===== config.mk =====
export PLATFORM = asap7
export DESIGN_NAME = camera_ctrl_fsm
export DESIGN_NICKNAME = d
export VERILOG_FILES = /design/src/rtl/camera_pkg.sv /design/src/rtl/edge_detect.sv /design/src/rtl/camera_ctrl_fsm.sv
export SDC_FILE = /design/constraint.sdc
export NUM_CORES = 1
export LEC_CHECK = 0
export CAP_MARGIN = 20
export CORE_ASPECT_RATIO = 1.4
export CORE_MARGIN = 1.2
export CORE_UTILIZATION = 36
export CORNER = BC
export DETAILED_ROUTE_END_ITERATION = 8
export DONT_BUFFER_PORTS = 1
export GPL_TIMING_DRIVEN = 0
export PLACE_DENSITY = 0.64
export SYNTH_ARGS = -nofsm -noshare
export SYNTH_HDL_FRONTEND = slang
export SYNTH_HIERARCHICAL = 1
export SYNTH_MINIMUM_KEEP_SIZE = 0
export SYNTH_SLANG_ARGS = --single-unit
export TNS_END_PERCENT = 5

===== constraint.sdc =====
# times in ps, capacitances in fF
create_clock -name Clk -period 350 [get_ports Clk]
set_clock_uncertainty 10 [all_clocks]
set_input_delay 70 -clock Clk [delete_from_list [all_inputs] [get_ports Clk]]
set_output_delay 70 -clock Clk [all_outputs]
set_load 10 [all_outputs]

===== src/rtl/camera_pkg.sv =====
// camera_pkg: shared state encoding, exposure limits and readout step decode for the camera controller.
package camera_pkg;

    typedef enum logic [1:0] {IDLE, EXPOSURE, GAP, READOUT} state_e;

    localparam logic [4:0] EXP_RESET_DEF = 5'd8;
    localparam logic [4:0] EXP_MIN_DEF   = 5'd2;
    localparam logic [4:0] EXP_MAX_DEF   = 5'd30;

    localparam logic [2:0] STEP_LAST  = 3'd5;
    localparam logic [2:0] STEP_ROW2  = 3'd3;
    localparam logic [2:0] STEP_ADC_A = 3'd1;
    localparam logic [2:0] STEP_ADC_B = 3'd4;

    typedef struct packed {
        logic start;
        logic expose;
        logic erase;
        logic nre_1;
        logic nre_2;
        logic adc;
    } ctrl_t;

    // Pixel/timer controls as a pure function of where the capture is.
    function automatic ctrl_t decode(input state_e s, input logic [2:0] step);
        ctrl_t c;
        c.start  = (s == EXPOSURE) || (s == READOUT);
        c.expose = (s == EXPOSURE);
        c.erase  = (s == IDLE);
        c.nre_1  = !((s == READOUT) && (step < STEP_ROW2));
        c.nre_2  = !((s == READOUT) && (step >= STEP_ROW2));
        c.adc    = (s == READOUT) && ((step == STEP_ADC_A) || (step == STEP_ADC_B));
        return c;
    endfunction

endpackage


===== src/rtl/edge_detect.sv =====
// edge_detect: 1-bit rising-edge detector; the previous sample is registered, the pulse is combinational.
module edge_detect (
    input  logic clk_i,
    input  logic rst_i,
    input  logic d_i,
    output logic rise_o
);
    logic prev_q;

    always_ff @(posedge clk_i or posedge rst_i) begin
        if (rst_i) prev_q <= 1'b0;
        else       prev_q <= d_i;
    end

    assign rise_o = d_i & ~prev_q;
endmodule


===== src/rtl/camera_ctrl_fsm.sv =====
// camera_ctrl_fsm: capture sequencer driving the exposure timer handshake and pixel-array controls.
module camera_ctrl_fsm
    import camera_pkg::*;
#(
    parameter logic [4:0] EXP_RESET = EXP_RESET_DEF,
    parameter logic [4:0] EXP_MIN   = EXP_MIN_DEF,
    parameter logic [4:0] EXP_MAX   = EXP_MAX_DEF
) (
    input  logic       Clk,
    input  logic       Reset,
    input  logic       Init,
    input  logic       Exp_Inc,
    input  logic       Exp_Dec,
    input  logic       Ovf5,
    input  logic       Ovf4,
    output logic       Start,
    output logic [4:0] Exp_Time,
    output logic       Erase,
    output logic       Expose,
    output logic       NRE_1,
    output logic       NRE_2,
    output logic       ADC
);
    logic init_r, inc_r, dec_r;

    edge_detect u_init (.clk_i(Clk), .rst_i(Reset), .d_i(Init),    .rise_o(init_r));
    edge_detect u_inc  (.clk_i(Clk), .rst_i(Reset), .d_i(Exp_Inc), .rise_o(inc_r));
    edge_detect u_dec  (.clk_i(Clk), .rst_i(Reset), .d_i(Exp_Dec), .rise_o(dec_r));

    state_e     state_q, state_d;
    logic [2:0] step_q, step_d;
    logic [4:0] exp_q, exp_d;
    ctrl_t      ctrl_q, ctrl_d;

    always_comb begin
        state_d = state_q;
        step_d  = step_q;
        exp_d   = exp_q;
        case (state_q)
            IDLE: begin
                if (init_r)                                     state_d = EXPOSURE;
                else if (inc_r && !dec_r && exp_q < EXP_MAX)    exp_d   = exp_q + 5'd1;
                else if (dec_r && !inc_r && exp_q > EXP_MIN)    exp_d   = exp_q - 5'd1;
            end
            EXPOSURE: if (Ovf5) state_d = GAP;
            GAP: begin
                state_d = READOUT;
                step_d  = '0;
            end
            READOUT: if (Ovf4) begin
                state_d = (step_q == STEP_LAST) ? IDLE : READOUT;
                step_d  = (step_q == STEP_LAST) ? 3'd0 : step_q + 3'd1;
            end
            default: begin
                state_d = IDLE;
                step_d  = '0;
            end
        endcase
        // Outputs are registered from the next state so they move on the same edge as the state.
        ctrl_d = decode(state_d, step_d);
    end

    always_ff @(posedge Clk or posedge Reset) begin
        if (Reset) begin
            state_q <= IDLE;
            step_q  <= '0;
            exp_q   <= EXP_RESET;
            ctrl_q  <= decode(IDLE, 3'd0);
        end else begin
            state_q <= state_d;
            step_q  <= step_d;
            exp_q   <= exp_d;
            ctrl_q  <= ctrl_d;
        end
    end

    assign Exp_Time = exp_q;
    assign Start    = ctrl_q.start;
    assign Expose   = ctrl_q.expose;
    assign Erase    = ctrl_q.erase;
    assign NRE_1    = ctrl_q.nre_1;
    assign NRE_2    = ctrl_q.nre_2;
    assign ADC      = ctrl_q.adc;
endmodule

==> results of run 1 <==
==> metal layers <==
layer / wire length, um / vias to the layer above / part of all wire (%) / track usage (%)
M7: 0 / - / 0 / 0
M4: 23 / 17 / 9.6 / 2.21
M3: 127 / 35 / 53 / 9.13
M5: 16 / 0 / 6.7 / 2.49
M2: 71 / 495 / 30 / 7.02
M6: 0 / 0 / 0 / 0
M1: - / 342 / - / -
==> area by class of cell <==
cell class	count	area, sq um	share of cell area [%]
Buffer	2	0.292	1.66
Clock buffer	4	0.394	2.24
Inverter	27	1.27	7.21
Multi-Input combinational cell	55	6.46	36.7
Sequential cell	18	6.82	38.8
Tap cell	54	1.57	8.95
Tie cell	18	0.787	4.47
==> logic make-up (layout without fill, tap and decap cells) <==
family,Yosys count,count (layout)
flops,18,18
buf+inv,29,33
fa+ha+maj,2,2
xor+xnor,3,3
other cells,4,18
compound gates,21,21
simple gates,29,29
==> synthesized netlist by cell type <==
cell / n
OR5x1: 1
XNOR2x1: 2
AND2x2: 1
OR4x1: 2
OAI21x1: 4
DFFASRHQNx1: 18
NAND2x1: 4
INVx3: 1
AND4x1: 2
FAx1: 2
AND5x1: 1
TIEHIx1: 4
OR3x2: 1
OA21x2: 7
AND3x1: 1
BUFx6f: 2
OR2x2: 3
INVx1: 22
AOI211x1: 2
AO31x2: 1
OR3x1: 2
XNOR2x2: 1
AND2x4: 5
AOI21x1: 2
AND3x2: 1
AO21x1: 4
NOR2x1: 3
INVx2: 4
AND4x2: 1
NAND3x1: 1
OA211x2: 1
==> worst paths after layout <==
kind | endpoint | slack, ps
worst max-delay path | Exp_Time[3]$_DFFE_PP1P_ | 82
worst min-delay path | u_init/prev_q$_DFF_PP0_ | 8
worst max register to register | Exp_Time[3]$_DFFE_PP1P_ | 82
worst min register to register | Exp_Time[0]$_DFFE_PP0P_ | 33
max in group asynchronous | NRE_2$_DFF_PP1_ | 251
min in group Clk | u_dec/prev_q$_DFF_PP0_ | 12
==> registers in the layout (all words and copies together), names as in the netlist <==
name,cells
ADC,1
Erase,1
Exp_Time,5
Expose,1
NRE_1,1
NRE_2,1
Start,1
state_q,1
step_q,3
u_dec/prev_q,1
u_inc/prev_q,1
u_init/prev_q,1
==> stage by stage <==
step                hold slack, ps  std cells  area [sq um]  total power [mW]  utilization [%]
global placement              32.0        174          17.2             0.322             43.7
floorplan                     29.9        120          15.6             0.310                -
CTS                           7.07        178          17.6             0.371             44.7
detailed placement            33.0        174          17.2             0.324             43.7
finish                        8.25        178          17.6             0.368             44.7
global route                  4.66        178          17.6             0.382             44.7
==> power by group <==
| part | switching (mW) | leakage (nW) | internal (mW) | total [mW] |
|---|---|---|---|---|
| sequential | 0.0240 | 2.10 | 0.105 | 0.129 |
| clock | 0.0238 | 0.283 | 0.0244 | 0.0482 |
| combinational | 0.131 | 6.30 | 0.0606 | 0.191 |
==> worst register-to-register path, stage delays in order, from the launching register on <==
cell	delay (ps)
DFFASRHQNx1	62
OR4x1	32
AND3x2	15
BUFx6f	14
INVx1	10
FAx1	26
FAx1	30
XNOR2x2	31
NOR2x1	10
XNOR2x1	17
==> flow_summary.ini, run 1 <==
[yosys]
yosys.area_share.xor_xnor_pct = 3.40
yosysWarningCount = 35
synth_comb_area_leader = simple AND/OR/NAND/NOR gates
ys_seq_elements = 18
synth_fa_ha_area_share_pct = 2.72
synthTopCellsByArea = DFFASRHQNx1 45%, INVx1 6.4%, AND2x4 4.9%
synthCells = 106
synthDistinctLibCells = 31
syn_area_sq_um = 15.0
synth.top_cell.area_share_pct = 45.4
synth_compound_area_share_pct = 16.4
synth_simple_gate_area_share_pct = 20.5
yosysTopAreaCell = DFFASRHQNx1
ys_seq_area_share_pct = 45.4
postSynthAreaPerCell_sq_um = 0.142

[critical_path]
path_common_cell = FAx1
cp.buffers_inverters = 2
r2r_start = Exp_Time[2]$_DFFE_PP0P_
rr_worst_depth = 9
critPathArrivalTime_ps = 279
required_ps = 362
crit_chain = OR4x1 -> AND3x2 -> BUFx6f -> INVx1 -> FAx1 -> FAx1 -> XNOR2x2 -> NOR2x1 -> XNOR2x1
cp-end-kind = register
path_class = reg -> reg
crit_slowest_cell = DFFASRHQNx1
cp.depth = 9
critPathLaunch = Exp_Time[2]$_DFFE_PP0P_
critPathMaxStageDelay_ps = 62
crit_path_max_fanout = 6
critPathLaunchType = register
crit_family = flip-flops

[floorplanning]
die_w_um = 7.86
die_area_sq_um = 78.9
core-area_sq_um = 39.4
initial_core_util_pct = 38.1
rows = 27
dieHeight_um = 10.0
ios = 18

[cells_and_area]
final_cell_mix = 22 x INVx1, 18 x DFFASRHQNx1, 18 x TIEHIx1, 7 x OA21x2, 5 x AND2x4
antenna_cells = 0
areaGrowthSynthToFinish_pct = 17.2
nets = 134
n_fill_cell = 208
final_common_cell = INVx1
drive_above_1_share_pct = 26.6

[clock_tree]
cts_max_level = 1
cts_made_buffers = 3
cts_tree = done
clk_pin_slew_ps = 22
post-cts-setup-buffers = 0
clock_latency_ps = 33
cts_resized = 0
numClockSinks = 18
hold_buffers = 0
clock_path_buffers = 2
cts_root_buffer = BUFx2

[timing]
fin_tns_setup_ps = 0
clock.fmax_ghz = 3.74
setup_slack_ps = 82.5
rsz0062_at_grt = no
min_period_over_period_pct = 76.4
slew_headroom_pct = 67.6
drv_slew = 0
period_minus_slack_ps = 268
tightest_slew_ps = 104
final_hold_viol_count = 0
setup_viol = 0

[routing]
post_drt_via_cell_ratio = 4.99
ant_nets = 0
vias = 889
drt-initial-drc-count = 12
drt-total-wl_um = 239
wl_per_cell_um = 1.34
drc = 0
dr.pass1.iters = 2

[global_route]
grt_max_degree = 16
grt_pass1_vias = 937
grtUsageTotal_pct = 4.28
globalRouteOverflowTotal = 0
grt_first_pass_wirelength_um = 417

[pwr]
p_leak_nw = 8.68
max-vdd-ir-drop_mv = 7.24
p_per_area_mw_per_mm2 = 20900

[placement]
gp_congestion = 0.463
portBuffers = 0
dp_hpwl_um = 201
place_ws_ps = 79.0

[run]
drv_cap = 0

[status]
status = finished clean

[hold_path]
hp-class = in -> async
Power figures use the tool's default switching activity.
==> run 2, diff against run 1 <==
Settings changed: ABC_AREA set to 1, PLACE_DENSITY 0.64 to 0.65.
Clock period 350 ps to 240 ps, I/O delays scaled along.
==> run 2 against run 1 <==
Net effect: clock power increased by 2%; combinational power grew 75%; area after synthesis increased by 0.97%; die area increased by 0.72%; cell count up 7.9%; largest power group unchanged; critical endpoint unchanged; clock-buffer cell count is 1 lower; sequential share of layout area decreased by 1.4 points; synthesized cell count rose by 5.7%.
==> flow_summary.ini, run 2 <==
[timing]
final_hold_viol_count = 0
rsz0062_at_grt = no
holdWs_ps = 2.44
setup_viol = 0
tightest_slew_ps = 101
slew_headroom_pct = 68.3
period_minus_slack_ps = 229
min_period_over_period_pct = 95.5
clock.fmax_ghz = 4.36
drv_slew = 0

[routing]
drt-initial-drc-count = 4
wl_per_cell_um = 1.19
dr.pass1.iters = 2
drc = 0
ant_nets = 0
vias = 934
post_drt_via_cell_ratio = 4.86
drt-total-wl_um = 229

[critical_path]
crit_path_max_fanout = 5
critPathArrivalTime_ps = 238
critPathMaxStageDelay_ps = 45
required_ps = 249
critPathLaunch = u_dec/prev_q$_DFF_PP0_
r2r_start = u_dec/prev_q$_DFF_PP0_
critPathLaunchType = register
cp-end-kind = register
path_class = reg -> reg
crit_chain = AND2x4 -> INVx1 -> NAND2x2 -> AOI21x1 -> INVx1 -> FAx1 -> FAx1 -> XOR2x2 -> OA21x2
crit_slowest_cell = DFFASRHQNx1

[yosys]
synthCells = 112
synthTopCellsByCount = 25 x INVx1, 18 x DFFASRHQNx1, 9 x AO21x1, 9 x NAND2x1, 9 x NOR2x1
synth_top_flop_cell = DFFASRHQNx1
ys_seq_elements = 18
postSynthAreaPerCell_sq_um = 0.135
yosysTopAreaCell = DFFASRHQNx1
yosysWarningCount = 35
yosys.cell_count.top_type = INVx1
syn_area_sq_um = 15.2
asyncSetResetFlopFracSynth_pct = 100
synthTopCellsByArea = DFFASRHQNx1 45%, INVx1 7.2%, XOR2x2 5.3%
ys_seq_area_share_pct = 45.0
synth.top_cell.area_share_pct = 45.0
synthDistinctLibCells = 23

[global_route]
grt_pass1_vias = 939
grtUsageTotal_pct = 3.92
grt_max_degree = 16
grt_first_pass_wirelength_um = 390
globalRouteOverflowTotal = 0

[clock_tree]
clock_path_buffers = 2
cts_max_level = 1
numClockSinks = 18
cts_root_buffer = BUFx2
cts_tree = done
clock_latency_ps = 32
cts_made_buffers = 3
clk_pin_slew_ps = 21

[floorplanning]
initial_core_util_pct = 38.5
rows = 27
ios = 18
die_area_sq_um = 79.5
core-area_sq_um = 39.4
die_w_um = 7.89
dieHeight_um = 10.1

[pwr]
max-vdd-ir-drop_mv = 9.07
p_leak_nw = 8.81
p_per_area_mw_per_mm2 = 31000

[cells_and_area]
areaGrowthSynthToFinish_pct = 20.5
final_common_cell = INVx1
largest_register_ff_count = 5
fin_cells = 192
nets = 149
final_cell_mix = 24 x INVx1, 18 x DFFASRHQNx1, 18 x TIEHIx1, 11 x BUFx2
antenna_cells = 0
drive_above_1_share_pct = 23.9
final_area_sq_um = 18.3

[hold_path]
worstHoldStart = Exp_Inc
hp-class = in -> reg

[placement]
dp_cells = 180
gp_congestion = 0.459
portBuffers = 0
dp_hpwl_um = 188
place_area_sq_um = 17.4

[run]
drv_cap = 0

[status]
status = finished clean
run 2: cell count changes in the layout (fill, tap and decap cells not counted), sizes merged, moves of 2 or more:
cell    delta
NOR2       +7
BUF        +8
AOI211     -2
AND4       -3
AND3       +2
OA21       -5
XNOR2      -3
AO21       +5
XOR2       +5
OR3        -3
NAND2      +6
AOI21      +3
OR4        -2
run 2: layer usage:
layer / global-route usage [%] / vias to the layer above / wire length [um]
M1: - / 364 / -
M2: 6.68 / 524 / 77
M3: 8.19 / 32 / 116
M4: 1.98 / 14 / 19
M5: 2.28 / 0 / 15
M6: 0 / 0 / 0
M7: 0 / - / 0
run 2: metrics by stage:
stage               util, %  setup TNS [ps]  setup slack, ps  total power [mW]
floorplan                 -               0             1.90             0.496
global placement       44.1           -14.9            -7.57             0.513
detailed placement     44.1           -14.4            -7.24             0.516
CTS                    45.8               0             2.96             0.569
global route           46.4               0             1.75             0.588
finish                 46.4               0             10.8             0.566
run 2: final cells by class:
class                           count  area, sq um
Clock buffer                        3        0.219
Inverter                           26         1.17
Timing Repair Buffer                9        0.685
Tie cell                           18        0.787
Fill cell                         234         21.1
Tap cell                           54         1.57
Buffer                              2        0.219
Sequential cell                    18         6.82
Multi-Input combinational cell     62         6.79
run 2: path summary, 6_finish.rpt:
path,to,slack (ps),cells past startpoint
setup / recovery,Exp_Time[3]$_DFFE_PP1P_,11,9
hold / removal,u_inc/prev_q$_DFF_PP0_,2,1
setup reg to reg,Exp_Time[3]$_DFFE_PP1P_,11,9
hold reg to reg,Exp_Time[0]$_DFFE_PP0P_,41,1
max in group asynchronous,NRE_2$_DFF_PP1_,162,1
min in group asynchronous,Exp_Time[4]$_DFFE_PP0P_,12,1
run 2: logic make-up (layout without fill, tap and decap cells):
family                     Yosys count  after routing  synth area share, %
buffers and inverters               28             40                 9.04
and+or+nand+nor                     35             35                 23.3
AOI/OAI and AO/OA                   20             20                 13.6
xor gates and xnor gates             5              5                 5.29
DFF                                 18             18                 45.0
other                                4             18                 1.15
adders and majority gates            2              2                 2.69
run 2: worst max-delay path, delay by kind of cell, from the launching register on:
kind,cells,cell delay [ps]
adders and majority gates,2,49
xor gates and xnor gates,1,30
buffers and inverters,2,21
AOI/OAI and AO/OA,2,29
and+or+nand+nor,2,31
DFF,1,45
run 2: what timing repair did:
item	in CTS	in global routing
endpoints found under the setup margin	2	2
hold endpoints to repair	6	4
setup buffers	2	0
gates resized for setup	0	1
pin swaps	0	0
hold buffers	4	3
run 2: power breakdown:
group | internal [mW] | switching (mW) | total (mW)
Combinational | 0.117 | 0.218 | 0.335
Clock | 0.0171 | 0.0320 | 0.0491
Sequential | 0.155 | 0.0268 | 0.182
Total | 0.289 | 0.277 | 0.566
==> run 3, diff against run 2 <==
Settings changed: GPL_TIMING_DRIVEN 0 to not set, MAX_ROUTING_LAYER set to M5.
==> run 3 against run 2 <==
Net effect: register-to-register slack improved by 5 ps; sequential power barely moved; hold slack improved by 0.076 ps; fmax rose by 2.1%; critical path depth did not move; cell count rose by 2.1%; via count rose by 0.64%; clock power rose by 2%; core utilization rose by 0.74 points; critical endpoint unchanged.
==> flow_summary.ini, run 3 (synthesis results as in run 2) <==
[status]
status = finished clean

[cells_and_area]
final_common_cell = INVx1
drive_above_1_share_pct = 25.4
nets = 153
areaGrowthSynthToFinish_pct = 22.4
largest_register_ff_count = 5
final_area_sq_um = 18.6
antenna_cells = 0
final_util_pct = 47.1
final_cell_mix = 25 x INVx1, 18 x DFFASRHQNx1, 18 x TIEHIx1, 10 x BUFx2

[timing]
fin_tns_setup_ps = 0
holdWs_ps = 2.51
slew_headroom_pct = 67.2
drv_slew = 0
min_period_over_period_pct = 93.5
setup_viol = 0
final_hold_viol_count = 0
rsz0062_at_grt = no
period_minus_slack_ps = 224
clock.fmax_ghz = 4.45
tightest_slew_ps = 105

[critical_path]
reg2reg_slack_ps = 16
crit_slowest_cell = DFFASRHQNx1
r2r_start = u_dec/prev_q$_DFF_PP0_
crit_chain = AND2x4 -> INVx1 -> NAND2x2 -> AOI21x1 -> INVx1 -> FAx1 -> FAx1 -> XOR2x2 -> OA21x2
crit_path_end = Exp_Time[3]$_DFFE_PP1P_
required_ps = 250
critPathMaxStageDelay_ps = 44
critPathLaunchType = register
reg2reg_to = Exp_Time[3]$_DFFE_PP1P_
critPathArrivalTime_ps = 234
rr_worst_depth = 9
cp-end-kind = register
path_class = reg -> reg
crit_path_max_fanout = 5
critPathLaunch = u_dec/prev_q$_DFF_PP0_

[pwr]
clock_power_share_pct = 8.6
p_switching_mw = 0.280
p_int_mw = 0.297
p_seq_share_pct = 31.8
switching_share_pct = 48.6
max-vdd-ir-drop_mv = 8.55
p_per_area_mw_per_mm2 = 31100
combPwrFrac_pct = 59.6
p_leak_nw = 9.22

[routing]
dr.pass1.iters = 2
post_drt_via_cell_ratio = 4.80
drt-total-wl_um = 236
wl_per_cell_um = 1.20
vias = 940
drc = 0
ant_nets = 0
drt-initial-drc-count = 22

[clock_tree]
cts_root_buffer = BUFx2
clock_path_buffers = 2
clock_latency_ps = 32
cts_resized = 0
clk_pin_slew_ps = 22
cts_max_level = 1
cts_made_buffers = 3
post-cts-setup-buffers = 0
cts_tree = done
numClockSinks = 18
hold_buffers = 4

[placement]
gp_congestion = 0.503
portBuffers = 0
dp_hpwl_um = 200
place_area_sq_um = 17.8

[hold_path]
hp-class = in -> reg

[floorplanning]
core-area_sq_um = 39.4
die_area_sq_um = 79.5
die_w_um = 7.89
dieHeight_um = 10.1
rows = 27
ios = 18
initial_core_util_pct = 38.5

[global_route]
grt_max_degree = 16
globalRouteOverflowTotal = 0
grtUsageTotal_pct = 5.28
grt_pass1_vias = 1001
grt_first_pass_wirelength_um = 404

[run]
drv_cap = 0
[run 3: cell types whose count changed in the layout (fill, tap and decap cells not counted), sizes merged]
cell and delta:
BUF +4
[run 3: layout make-up]
cell class                 instances  area (sq um)
sequential                        18          6.82
inverter                          26          1.15
clock buffer                       3         0.219
multi-input combinational         62          6.79
fill                             203          20.8
tap                               54          1.57
tie                               18         0.787
timing repair buffer              15          1.21
[run 3: power by group through the flow]
| stage | logic, mW | clock network, mW | registers, mW |
|---|---|---|---|
| after global routing | 0.358 | 0.0539 | 0.186 |
| after global placement | 0.341 | 0 | 0.187 |
| after CTS | 0.345 | 0.0506 | 0.184 |
| final | 0.344 | 0.0499 | 0.183 |
| after floorplan | 0.310 | 0 | 0.186 |
| after detailed placement | 0.343 | 0 | 0.187 |
[run 3: through the flow]
step	instances	power, mW	setup slack [ps]
2_1_floorplan	126	0.496	1.90
3_3_place_gp	186	0.527	17.0
3_5_place_dp	186	0.530	15.1
4_1_cts	193	0.580	14.7
5_1_grt	196	0.598	5.32
6_report	196	0.577	15.5
[run 3: worst min-delay path by stage]
stage          slack, ps     from                endpoint  cells after the start
2_1_floorplan         24    Reset  u_dec/prev_q$_DFF_PP0_                      1
3_3_place_gp          24    Reset  u_dec/prev_q$_DFF_PP0_                      1
3_5_place_dp          24    Reset  u_inc/prev_q$_DFF_PP0_                      1
4_1_cts              0.7    Reset  u_inc/prev_q$_DFF_PP0_                      2
5_1_grt              0.2  Exp_Dec  u_dec/prev_q$_DFF_PP0_                      1
6_report               3  Exp_Dec  u_dec/prev_q$_DFF_PP0_                      1
[run 3: worst max-delay path: cells and delay by family (launching register included)]
kind / cells / cell delay (ps)
buffers and inverters: 2 / 21
adders and majority gates: 2 / 47
AOI/OAI and AO/OA: 2 / 29
DFF: 1 / 44
xor gates and xnor gates: 1 / 29
and+or+nand+nor: 2 / 31
[run 3: routing by layer]
| layer | vias to the layer above | GRT usage [%] | wire length, um |
|---|---|---|---|
| M1 | 372 | - | - |
| M2 | 507 | 6.80 | 74 |
| M3 | 47 | 9.53 | 133 |
| M4 | 14 | 1.23 | 15 |
| M5 | 0 | 1.91 | 14 |
| M6 | 0 | - | 0 |
| M7 | - | - | 0 |
